## config.mk

```make
export PLATFORM = ihp-sg13g2
export DESIGN_NAME = deparser
export DESIGN_NICKNAME = d
export VERILOG_FILES = /design/src/rtl/deparser.sv
export SDC_FILE = /design/constraint.sdc
export NUM_CORES = 1
export LEC_CHECK = 0
export BUFFER_PORTS_ARGS = -buffer_cell sg13g2_buf_2
export CAP_MARGIN = 20
export CELL_PAD_IN_SITES_DETAIL_PLACEMENT = 1
export CELL_PAD_IN_SITES_GLOBAL_PLACEMENT = 1
export CORE_MARGIN = 24
export CORE_UTILIZATION = 41
export DETAILED_ROUTE_END_ITERATION = 7
export PLACE_DENSITY_LB_ADDON = 0.1
export SLEW_MARGIN = 40
export SYNTH_ARGS = -nofsm -noshare
export SYNTH_HDL_FRONTEND = slang
export SYNTH_SLANG_ARGS = --single-unit
export TNS_END_PERCENT = 5
```

## constraint.sdc

```tcl
create_clock -name clk -period 2.9 [get_ports clk]
set_input_delay 0.58 -clock clk [delete_from_list [all_inputs] [get_ports clk]]
set_output_delay 0.58 -clock clk [all_outputs]
set_load 0.05 [all_outputs]
```

## src/rtl/deparser.sv

```systemverilog
// ---------------------------------------------------------------------------
// deparser
//
// Reads a stored packet back out of packet memory one 32-bit word at a time
// and emits it as a stream of output beats. Each beat takes two cycles:
// a LOAD cycle that presents the read address, and a SEND cycle that holds
// the beat until the sink accepts it.
//
// Optional feature (compile-time macro DP_STRIP_L2_EN):
//   defined   - emission starts at the hdr1 offset, dropping the Ethernet
//               header, unless hdr1 is NO_HEADER (then it starts at 0).
//   undefined - emission always starts at offset 0 (whole packet).
//
// Ports:
//   clk            rising-edge clock
//   rst            synchronous active-high reset
//   start_i        level request to emit one packet
//   pkt_len_i      packet length in bytes, sampled at start
//   parsed_hdrs_i  header offsets {hdr0, hdr1}, hdr0 in the upper word
//   mem_ce_o       packet-memory read enable
//   mem_we_o       packet-memory write enable (always 0)
//   mem_addr_o     byte address of the word being read
//   mem_width_o    number of valid bytes in the word being read (0..4)
//   mem_data_o     packet-memory write data (always 0)
//   mem_data_i     read data, byte at mem_addr_o in [31:24]
//   tx_valid_o     output beat valid
//   tx_data_o      output beat data, unused trailing bytes zeroed
//   tx_keep_o      byte enables, bit 3 = byte [31:24]
//   tx_last_o      final beat of the packet
//   tx_ready_i     sink accepts the current beat
//   ready_o        packet fully emitted
// ---------------------------------------------------------------------------

`ifndef ADDR_BUS
`define ADDR_BUS 16
`endif
`ifndef DATA_BUS
`define DATA_BUS 32
`endif
`ifndef WORD_WIDTH
`define WORD_WIDTH 16
`endif
`ifndef NUM_HEADERS
`define NUM_HEADERS 2
`endif
`ifndef NO_HEADER
`define NO_HEADER 16'hFFFF
`endif

module deparser (
    input  logic                                  clk,
    input  logic                                  rst,
    input  logic                                  start_i,
    input  logic [`ADDR_BUS-1:0]                  pkt_len_i,
    input  logic [`WORD_WIDTH*`NUM_HEADERS-1:0]   parsed_hdrs_i,
    output logic                                  mem_ce_o,
    output logic                                  mem_we_o,
    output logic [`ADDR_BUS-1:0]                  mem_addr_o,
    output logic [3:0]                            mem_width_o,
    output logic [`DATA_BUS-1:0]                  mem_data_o,
    input  logic [`DATA_BUS-1:0]                  mem_data_i,
    output logic                                  tx_valid_o,
    output logic [`DATA_BUS-1:0]                  tx_data_o,
    output logic [3:0]                            tx_keep_o,
    output logic                                  tx_last_o,
    input  logic                                  tx_ready_i,
    output logic                                  ready_o
);

    typedef enum logic [1:0] {
        FREE = 2'd0,
        LOAD = 2'd1,
        SEND = 2'd2,
        DONE = 2'd3
    } state_t;

    state_t state_q;
    state_t state_d;

    // Bytes of the packet still to be emitted, counted from the current word.
    logic [`ADDR_BUS-1:0] rem_q;

    // Start offset S. The packet's first read address is S, so mem_addr_o
    // is the register that carries S forward once a packet is accepted.
    logic [`ADDR_BUS-1:0] start_off;

`ifdef DP_STRIP_L2_EN
    logic [`WORD_WIDTH-1:0] hdr1;
    logic                   unused_hdr0;

    assign hdr1        = parsed_hdrs_i[`WORD_WIDTH-1:0];
    assign start_off   = (hdr1 != `NO_HEADER) ? `ADDR_BUS'(hdr1) : '0;
    assign unused_hdr0 = &{1'b0, parsed_hdrs_i[`WORD_WIDTH*`NUM_HEADERS-1:`WORD_WIDTH]};
`else
    logic unused_hdrs;

    assign start_off   = '0;
    assign unused_hdrs = &{1'b0, parsed_hdrs_i};
`endif

    // The read port is never used to write.
    assign mem_we_o   = 1'b0;
    assign mem_data_o = '0;

    // Width of a word read: four bytes, or whatever is left at the tail.
    function automatic logic [3:0] clamp4(input logic [`ADDR_BUS-1:0] n);
        return (n >= `ADDR_BUS'(4)) ? 4'd4 : n[3:0];
    endfunction

    // Byte-enable pattern for a given width, filled from the top byte down.
    function automatic logic [3:0] keep_of(input logic [3:0] w);
        case (w)
            4'd0:    return 4'b0000;
            4'd1:    return 4'b1000;
            4'd2:    return 4'b1100;
            4'd3:    return 4'b1110;
            default: return 4'b1111;
        endcase
    endfunction

    // A start with nothing to send (length 0 or offset past the end)
    // bypasses memory entirely. S >= pkt_len also covers pkt_len == 0.
    logic start_skip;
    logic accept;
    logic [`ADDR_BUS-1:0] rem_after;
    logic [3:0]           load_keep;
    logic [`DATA_BUS-1:0] load_data;

    assign start_skip = (start_off >= pkt_len_i);
    assign accept     = tx_valid_o && tx_ready_i;
    assign rem_after  = rem_q - `ADDR_BUS'(mem_width_o);
    assign load_keep  = keep_of(mem_width_o);
    assign load_data  = mem_data_i & {{8{load_keep[3]}}, {8{load_keep[2]}},
                                      {8{load_keep[1]}}, {8{load_keep[0]}}};

    // State register.
    always_ff @(posedge clk) begin
        if (rst) begin
            state_q <= FREE;
        end else begin
            state_q <= state_d;
        end
    end

    // Next-state logic. DONE waits for start_i to drop so a held request
    // cannot retrigger the same packet.
    always_comb begin
        state_d = state_q;
        case (state_q)
            FREE: if (start_i) state_d = start_skip ? DONE : LOAD;
            LOAD: state_d = SEND;
            SEND: if (accept) state_d = (rem_after == '0) ? DONE : LOAD;
            DONE: if (!start_i) state_d = FREE;
            default: state_d = FREE;
        endcase
    end

    // Datapath. All outputs are registered; the memory read issued in
    // LOAD returns in the same cycle and is captured into the beat, which
    // then sits in SEND until the sink takes it.
    always_ff @(posedge clk) begin
        if (rst) begin
            rem_q       <= '0;
            mem_ce_o    <= 1'b0;
            mem_addr_o  <= '0;
            mem_width_o <= 4'd0;
            tx_valid_o  <= 1'b0;
            tx_data_o   <= '0;
            tx_keep_o   <= 4'd0;
            tx_last_o   <= 1'b0;
            ready_o     <= 1'b0;
        end else begin
            case (state_q)
                FREE: begin
                    if (start_i) begin
                        if (start_skip) begin
                            rem_q    <= '0;
                            mem_ce_o <= 1'b0;
                            ready_o  <= 1'b1;
                        end else begin
                            rem_q       <= pkt_len_i - start_off;
                            mem_ce_o    <= 1'b1;
                            mem_addr_o  <= start_off;
                            mem_width_o <= clamp4(pkt_len_i - start_off);
                            ready_o     <= 1'b0;
                        end
                    end
                end
                LOAD: begin
                    tx_data_o  <= load_data;
                    tx_keep_o  <= load_keep;
                    tx_last_o  <= (rem_q <= `ADDR_BUS'(4));
                    tx_valid_o <= 1'b1;
                end
                SEND: begin
                    if (accept) begin
                        tx_valid_o <= 1'b0;
                        tx_last_o  <= 1'b0;
                        rem_q      <= rem_after;
                        if (rem_after == '0) begin
                            mem_ce_o <= 1'b0;
                            ready_o  <= 1'b1;
                        end else begin
                            mem_addr_o  <= mem_addr_o + `ADDR_BUS'(4);
                            mem_width_o <= clamp4(rem_after);
                        end
                    end
                end
                default: begin
                end
            endcase
        end
    end

endmodule
```

==> results of run 1 <==
==> worst register-to-register path: cells and delay by family (launching register included) <==
family | cells | stage delay, ns
AND/OR/NAND/NOR | 4 | 0.86
flip-flops | 1 | 0.26
AO/OA/AOI/OAI | 3 | 0.90
==> through the flow <==
stage,area [um2],setup WS (ns),util (%),instances,hold WS (ns)
3_3_place_gp,9100,0.755,50.5,691,0.282
4_1_cts,9520,0.708,52.8,713,0.301
2_1_floorplan,8440,1.20,-,619,0.295
6_report,9520,0.744,52.8,713,0.299
5_1_grt,9520,0.532,52.8,713,0.316
3_5_place_dp,9100,0.722,50.5,691,0.291
==> logic make-up (layout without fill, tap and decap cells) <==
| kind of cell | count (synthesis) | in the layout |
|---|---|---|
| compound gates | 139 | 139 |
| xor+xnor | 4 | 4 |
| other cells | 2 | 111 |
| mux | 2 | 2 |
| buf+inv | 94 | 188 |
| flops | 75 | 75 |
| simple gates | 194 | 194 |
==> report_power, final <==
part | internal (uW) | switching [uW]
sequential | 1460 | 28.6
combinational | 97.9 | 244
clock | 421 | 299
==> path summary, 6_finish.rpt <==
path         slack (ns)            from        endpoint
max                0.74  mem_width_o[0]  mem_addr_o[12]
min                0.30    tx_data_o[1]    tx_data_o[1]
max reg2reg        0.74  mem_width_o[0]  mem_addr_o[12]
min reg2reg        0.30    tx_data_o[1]    tx_data_o[1]
==> cells in the final DEF, fill, tap and decap left out, types with 3 or more instances in the layout <==
master	instances
and3_1	4
a22oi_1	28
nor4_1	4
a21oi_2	4
xnor2_1	4
dfrbpq_1	75
a21oi_1	38
tielo	36
nand2_1	36
nor2b_1	7
a221oi_1	11
o21ai_1	50
tiehi	75
nand3_1	19
and2_1	8
buf_8	16
a21o_1	8
buf_2	108
nand2b_1	8
and4_1	7
nor2_1	61
inv_1	23
buf_1	40
or4_1	3
nor3_1	13
or2_1	3
nand4_1	14
==> sequential cells by signal, indices dropped and copies added, names as in the netlist, 2 cells and up <==
name,flops
mem_addr_o,14
mem_width_o,3
rem_q,16
state_q,2
tx_data_o,32
tx_keep_o,4
==> Yosys cell counts (11+ instances only) <==
cell type	n
dfrbpq_1	75
buf_1	70
nor2_1	61
o21ai_1	50
a21oi_1	38
nand2_1	36
a22oi_1	28
nand3_1	19
inv_1	18
nand4_1	14
nor3_1	13
a221oi_1	11
==> area by class of cell <==
cell class	count	area, um2
inverter	18	98.0
multi-input combinational	339	3250
clock inverter	5	27.2
sequential	75	3670
clock buffer	17	392
tie	111	806
timing repair buffer	148	1270
fill	1304	8510
==> metal layers <==
layer	share of wire, %	vias to the layer above
Metal5	0.020	-
Metal4	1.8	2
Metal3	42	66
Metal1	-	2100
Metal2	56	1810
==> impl_metrics.py, run 1 <==
metrics = {
    "run_status": {
        "outcome": "finished, violations left",
        "violations": "fanout limit",
    },
    "setup_path": {
        "cp.depth": 7,
        "r2r_cells": 7,
        "cpPeakStageDelay_ns": 0.53,
        "worstPathArrival_ns": 2.35,
        "critical-path-top-delay-family": "compound AO/OA/AOI/OAI gates",
        "worst-path-buf-inv": 0,
        "cp-end-kind": "flip-flop",
        "critPathMaxFanout": 8,
        "crit_chain": "nor2b_2, nand3_1, a21o_1, and4_1, a221oi_1, nand2_1, o21ai_1",
        "critical_path_required_ns": 3.10,
        "critPathSlowestCell": "a221oi_1",
        "criticalPathCategory": "flip-flop to flip-flop",
        "cp-start-kind": "flip-flop",
    },
    "clocking": {
        "cts_tree": "done",
        "numCtsBuffers": 17,
        "clkSinkCount": 75,
        "postCtsSetupBuffers": 0,
        "clockBufferDepth": 2,
        "hold_buffers": 0,
        "clkTransAtPathRegs_ns": 0.04,
        "htreeDepth": 4,
        "insertion_delay_ns": 0.33,
        "cts_root_buf": "buf_4",
        "cts_resized": 0,
    },
    "logic_synthesis": {
        "syn_area_um2": 7650,
        "synthFlopType": "dfrbpq_1",
        "synth_mux_area_share_pct": 0.474,
        "synth.area.top_cells": "dfrbpq_1, buf_1, o21ai_1",
        "syn_avg_cell_area_um2": 15.0,
        "yosysSeqAreaShare_pct": 48.0,
        "yosysTopAreaCell": "dfrbpq_1",
        "yosys_warnings": 1,
        "synth_seq_cells": 75,
        "yosys.area.top_type_share_pct": 48.0,
        "syn_inst": 510,
        "synthXorXnorAreaFrac_pct": 0.759,
        "yosys.area_share.simple_pct": 22.7,
        "yosysUniqueCellTypes": 35,
        "synth-compound-area-share_pct": 18.6,
        "synth_comb_area_leader": "simple AND/OR/NAND/NOR gates",
    },
    "timing": {
        "finalSetupTns_ns": 0,
        "fmax_ghz": 0.464,
        "relSlewSlack_pct": 73.5,
        "setup_violations": 0,
        "fin_skew_ns": 0.00610,
        "period_needed_ns": 2.16,
        "tightest_slew_ns": 0.664,
        "min_period_over_period_pct": 74.3,
        "hold_violations": 0,
        "fanout_violations": 1,
        "slew_violations": 0,
        "rsz0062_at_grt": "false",
    },
    "routing": {
        "vias": 3978,
        "route.metal3.wl_mm": 8.28,
        "drt-total-wl_mm": 19.8,
        "wl_metal2_mm": 11.1,
        "routed_via_density": 5.58,
        "wl_per_cell_um": 27.7,
        "dr_wl_metal4_um": 354,
        "first_iter_violations": 177,
        "drc_errors": 0,
        "ant_nets": 0,
        "dr.pass1.iters": 4,
    },
    "hold_path": {
        "worst_hold_path.num_cells": 2,
        "hold_class": "flip-flop to flip-flop",
    },
    "floorplanning": {
        "fp-row-count": 35,
        "tapCellCount": 0,
        "dieArea_um2": 34100,
        "ios": 177,
        "initial_utilization_pct": 42.4,
        "coreArea_um2": 18000,
        "die_h_um": 185,
        "die_x_um": 185,
    },
    "global_routing": {
        "grt_use_total_pct": 7.89,
        "grt_pass1_vias": 4223,
        "use_metal2_pct": 20.5,
        "grt_max_degree": 17,
        "grt_overflow": 0,
        "grt_first_pass_wirelength_mm": 30.3,
        "antenna_found_initial": 0,
        "grt_busiest_layer": "Metal2",
        "gr-usage-metal4_pct": 0.132,
        "grt.metal3_usage_pct": 11.9,
    },
    "place": {
        "hpwlAfterDp_mm": 16.2,
        "routabilityCongestion": 0.545,
        "portBuffers": 108,
    },
    "power": {
        "cellPowerDensity_nw_per_um2": 268,
        "vdd_drop_max_uv": 3940,
        "total_power_uw": 2550,
        "power.leakage_uw": 0.500,
    },
    "flow_run": {
        "cap_violations": 0,
    },
    "finish": {
        "diodes": 0,
        "area_growth_pct": 24.4,
        "drive_above_1_share_pct": 18.8,
        "final_nets": 794,
    },
}
Power figures use the tool's default switching activity.
==> inputs of run 2 (changes only) <==
Settings changed: CORE_UTILIZATION 41 to 38.
Clock period 2.9 ns to 2.25 ns, I/O delays scaled along.
==> impl_metrics.py, run 2 (synthesized netlist as in run 1, its figures left out) <==
metrics = {
    "timing": {
        "relSlewSlack_pct": 87.4,
        "period_needed_ns": 1.99,
        "setup_violations": 0,
        "tightest_slew_ns": 0.317,
        "min_period_over_period_pct": 88.3,
        "rsz0062_at_grt": "false",
        "finalSetupTns_ns": 0,
        "slew_violations": 0,
        "fin_skew_ns": 0.00944,
        "hold_violations": 0,
        "fanout_violations": 1,
        "fmax_ghz": 0.503,
    },
    "clocking": {
        "numCtsBuffers": 17,
        "postCtsSetupBuffers": 0,
        "insertion_delay_ns": 0.30,
        "clockBufferDepth": 2,
        "hold_buffers": 0,
        "cts_tree": "done",
        "clkSinkCount": 75,
        "cts_root_buf": "buf_8",
        "cts_resized": 0,
        "htreeDepth": 4,
        "clkTransAtPathRegs_ns": 0.03,
    },
    "global_routing": {
        "grt_overflow": 0,
        "antenna_found_initial": 0,
        "grt_max_degree": 17,
        "grt_first_pass_wirelength_mm": 30.6,
        "grt_pass1_vias": 4334,
        "grt_use_total_pct": 7.49,
    },
    "place": {
        "portBuffers": 108,
        "routabilityCongestion": 0.540,
        "hpwlAfterDp_mm": 16.0,
    },
    "power": {
        "netSwitchingPower_uw": 816,
        "pwr-share-comb_pct": 11.5,
        "cellPowerDensity_nw_per_um2": 392,
        "switching_share_pct": 20.9,
        "intPower_uw": 3080,
        "power_frac_seq_pct": 49.2,
        "vdd_drop_max_uv": 7510,
        "power.leakage_uw": 0.568,
        "total_power_uw": 3900,
        "p_clk_share_pct": 39.3,
    },
    "floorplanning": {
        "dieArea_um2": 36100,
        "coreArea_um2": 19300,
        "die_h_um": 190,
        "die_x_um": 190,
        "initial_utilization_pct": 39.7,
        "ios": 177,
        "fp-row-count": 36,
        "tapCellCount": 0,
    },
    "hold_path": {
        "hold_class": "flip-flop to flip-flop",
    },
    "run_status": {
        "violations": "fanout limit",
        "outcome": "finished, violations left",
    },
    "flow_run": {
        "cap_violations": 0,
    },
    "setup_path": {
        "critical-path-top-delay-family": "simple AND/OR/NAND/NOR gates",
        "worstPathArrival_ns": 2.16,
        "critPathMaxFanout": 6,
        "crit_chain": "nor4_2, and4_1, and4_1, nand4_1, o21ai_1, buf_1, buf_1, o21ai_1, a21oi_1",
        "criticalPathCategory": "flip-flop to flip-flop",
        "worst-path-buf-inv": 2,
        "cp-end-kind": "flip-flop",
        "critPathSlowestCell": "nand4_1",
        "cp-start-kind": "flip-flop",
        "cpPeakStageDelay_ns": 0.28,
        "critical_path_required_ns": 2.42,
    },
    "finish": {
        "regMostFlops": "tx_data_o",
        "n_fill_cell": 1363,
        "largest_reg_flops": 32,
        "ff_latch_area_um2": 3670,
        "mostFrequentLayoutCells": "buf_2, dfrbpq_1, tiehi",
        "final_nets": 801,
        "diodes": 0,
        "top_regs": "tx_data_o x32, rem_q x16, mem_addr_o x14",
        "drive_above_1_share_pct": 18.8,
        "area_growth_pct": 29.8,
        "mostFrequentLayoutCell": "buf_2",
        "multi_input_area_um2": 3250,
    },
    "routing": {
        "drt-total-wl_mm": 20.0,
        "drc_errors": 0,
        "ant_nets": 0,
        "dr.pass1.iters": 4,
        "routed_via_density": 5.54,
        "vias": 3992,
        "wl_per_cell_um": 27.8,
        "first_iter_violations": 203,
    },
}
[run 2: cell type report]
class,instances,share of cell area [%]
flip-flops and latches,75,37.0
multi-input cells,339,32.8
repair buffers,155,13.3
tie cells,111,8.11
clock buffers,17,7.55
inverters,18,0.987
clock inverters,5,0.274
[run 2: final timing paths]
check               start  cells after the start  slack [ns]             end
min          tx_data_o[4]                      2        0.29    tx_data_o[4]
max reg2reg      rem_q[7]                      9        0.26  mem_addr_o[10]
max              rem_q[7]                      9        0.26  mem_addr_o[10]
min reg2reg  tx_data_o[4]                      2        0.29    tx_data_o[4]
[run 2: tightest hold or removal path, cell delays in order, from the launching register on]
cell and delay (ns):
dfrbpq_1 0.17, nand2_1 0.03, a21oi_1 0.05
[run 2: power by group through the flow]
stage | logic (uW) | clock network (uW) | registers, uW
3_3_place_gp | 432 | 0 | 1930
3_5_place_dp | 442 | 0 | 1930
5_1_grt | 495 | 1620 | 1920
4_1_cts | 445 | 1560 | 1920
2_1_floorplan | 295 | 0 | 1960
6_report | 449 | 1530 | 1920
[run 2: routing by layer]
metal   part of all wire [%]  wire (um)  track usage (%)  up-vias
Metal5                     0          0                0        -
Metal1                     -          -                -     2122
Metal3                    43       8660             11.4       61
Metal2                    55      11000             19.4     1809
Metal4                   1.6        314           0.0123        0
[run 2: through the flow]
step	util [%]	area, um2	cells	setup slack, ns	hold slack [ns]
6_report	51.5	9930	720	0.262	0.293
5_1_grt	51.5	9930	720	0.123	0.314
4_1_cts	51.5	9930	720	0.282	0.294
3_5_place_dp	47.5	9150	698	0.202	0.286
3_3_place_gp	47.5	9150	698	0.220	0.283
2_1_floorplan	-	8440	619	0.553	0.295
==> inputs of run 3 (changes only) <==
Settings changed: RECOVER_POWER set to 25.
==> impl_metrics.py, run 3 (synthesized netlist as in run 1, its figures left out) <==
metrics = {
    "timing": {
        "hold_slack_ns": 0.291,
        "period_needed_ns": 1.99,
        "tightest_slew_ns": 0.322,
        "setup_violations": 0,
        "min_period_over_period_pct": 88.6,
        "finalSetupTns_ns": 0,
        "fin_skew_ns": 0.00870,
        "hold_violations": 0,
        "fanout_violations": 1,
        "relSlewSlack_pct": 87.2,
        "slew_violations": 0,
        "fmax_ghz": 0.502,
        "rsz0062_at_grt": "false",
    },
    "clocking": {
        "postCtsSetupBuffers": 0,
        "hold_buffers": 0,
        "clockBufferDepth": 2,
        "numCtsBuffers": 17,
        "cts_tree": "done",
        "cts_resized": 0,
        "insertion_delay_ns": 0.30,
        "clkTransAtPathRegs_ns": 0.03,
        "htreeDepth": 4,
        "cts_root_buf": "buf_8",
        "clkSinkCount": 75,
    },
    "finish": {
        "top_regs": "tx_data_o x32, rem_q x16, mem_addr_o x14",
        "stdcell_count": 720,
        "regMostFlops": "tx_data_o",
        "diodes": 0,
        "final_nets": 801,
        "mostFrequentLayoutCell": "buf_2",
        "area_growth_pct": 29.0,
        "largest_reg_flops": 32,
        "mostFrequentLayoutCells": "buf_2, buf_1, dfrbpq_1, tiehi, nor2_1",
        "drive_above_1_share_pct": 14.4,
    },
    "routing": {
        "wl_metal2_mm": 11.0,
        "dr.pass1.iters": 4,
        "ant_nets": 0,
        "drt-total-wl_mm": 19.9,
        "routed_via_density": 5.58,
        "first_iter_violations": 185,
        "topRoutingLayerUsed": "Metal5",
        "route.metal3.wl_mm": 8.68,
        "vias": 4018,
        "dr_wl_metal4_um": 291,
        "wl_per_cell_um": 27.7,
        "drc_errors": 0,
    },
    "power": {
        "total_power_uw": 3890,
        "power.leakage_uw": 0.567,
        "vdd_drop_max_uv": 7540,
        "cellPowerDensity_nw_per_um2": 394,
    },
    "setup_path": {
        "criticalPathCategory": "flip-flop to flip-flop",
        "critPathMaxFanout": 6,
        "r2r-start": "rem_q[7]",
        "r2r_cells": 9,
        "cp-end-kind": "flip-flop",
        "crit_start": "rem_q[7]",
        "critical_path_required_ns": 2.42,
        "worstPathArrival_ns": 2.16,
        "cp-start-kind": "flip-flop",
    },
    "floorplanning": {
        "fp-row-count": 36,
        "initial_utilization_pct": 39.7,
        "dieArea_um2": 36100,
        "ios": 177,
        "die_x_um": 190,
        "coreArea_um2": 19300,
        "tapCellCount": 0,
        "die_h_um": 190,
    },
    "global_routing": {
        "grt_pass1_vias": 4334,
        "grt_use_total_pct": 7.49,
        "antenna_found_initial": 0,
        "grt_overflow": 0,
        "grt_first_pass_wirelength_mm": 30.6,
        "grt_max_degree": 17,
    },
    "run_status": {
        "violations": "fanout limit",
        "outcome": "finished, violations left",
    },
    "hold_path": {
        "worst_hold_path.num_cells": 2,
        "hold_class": "flip-flop to flip-flop",
        "min-delay-start": "tx_data_o[4]",
    },
    "place": {
        "routabilityCongestion": 0.540,
        "portBuffers": 108,
        "hpwlAfterDp_mm": 16.0,
        "dp_cells": 698,
    },
    "flow_run": {
        "cap_violations": 0,
    },
}
run 3: area by class of cell:
type | instances | area, um2
Clock buffer | 17 | 749
Clock inverter | 5 | 27.2
Fill cell | 1378 | 9390
Inverter | 18 | 98.0
Multi-Input combinational cell | 339 | 3250
Sequential cell | 75 | 3670
Tie cell | 111 | 806
Timing Repair Buffer | 155 | 1270
run 3: where the power goes:
part	switching, uW	internal (uW)	total (uW)
logic	318	127	445
registers	36.9	1880	1920
clock network	462	1070	1530
total	817	3080	3890
run 3: final timing paths:
| kind | end | slack [ns] |
|---|---|---|
| min | tx_data_o[4] | 0.29 |
| max | mem_addr_o[10] | 0.26 |
| max reg2reg | mem_addr_o[10] | 0.26 |
| min reg2reg | tx_data_o[4] | 0.29 |
run 3: routing by layer:
layer,vias to the layer above,global-route usage (%)
Metal1,2119,-
Metal2,1831,19.4
Metal3,66,11.4
Metal4,2,0.0123
Metal5,-,0
run 3: through the flow:
stage	setup WS [ns]	util [%]	cell area [um2]
after CTS	0.282	51.5	9930
after detailed placement	0.202	47.5	9150
final	0.257	51.2	9870
after global routing	0.123	51.2	9870
after global placement	0.220	47.5	9150
after floorplan	0.553	-	8440
run 3: critical path: stages, from the launching register on:
cell and delay, ns:
dfrbpq_1 0.21, nor4_2 0.22, and4_1 0.22, and4_1 0.18, nand4_1 0.28, o21ai_1 0.23, buf_1 0.18, buf_1 0.16
o21ai_1 0.10, a21oi_1 0.08
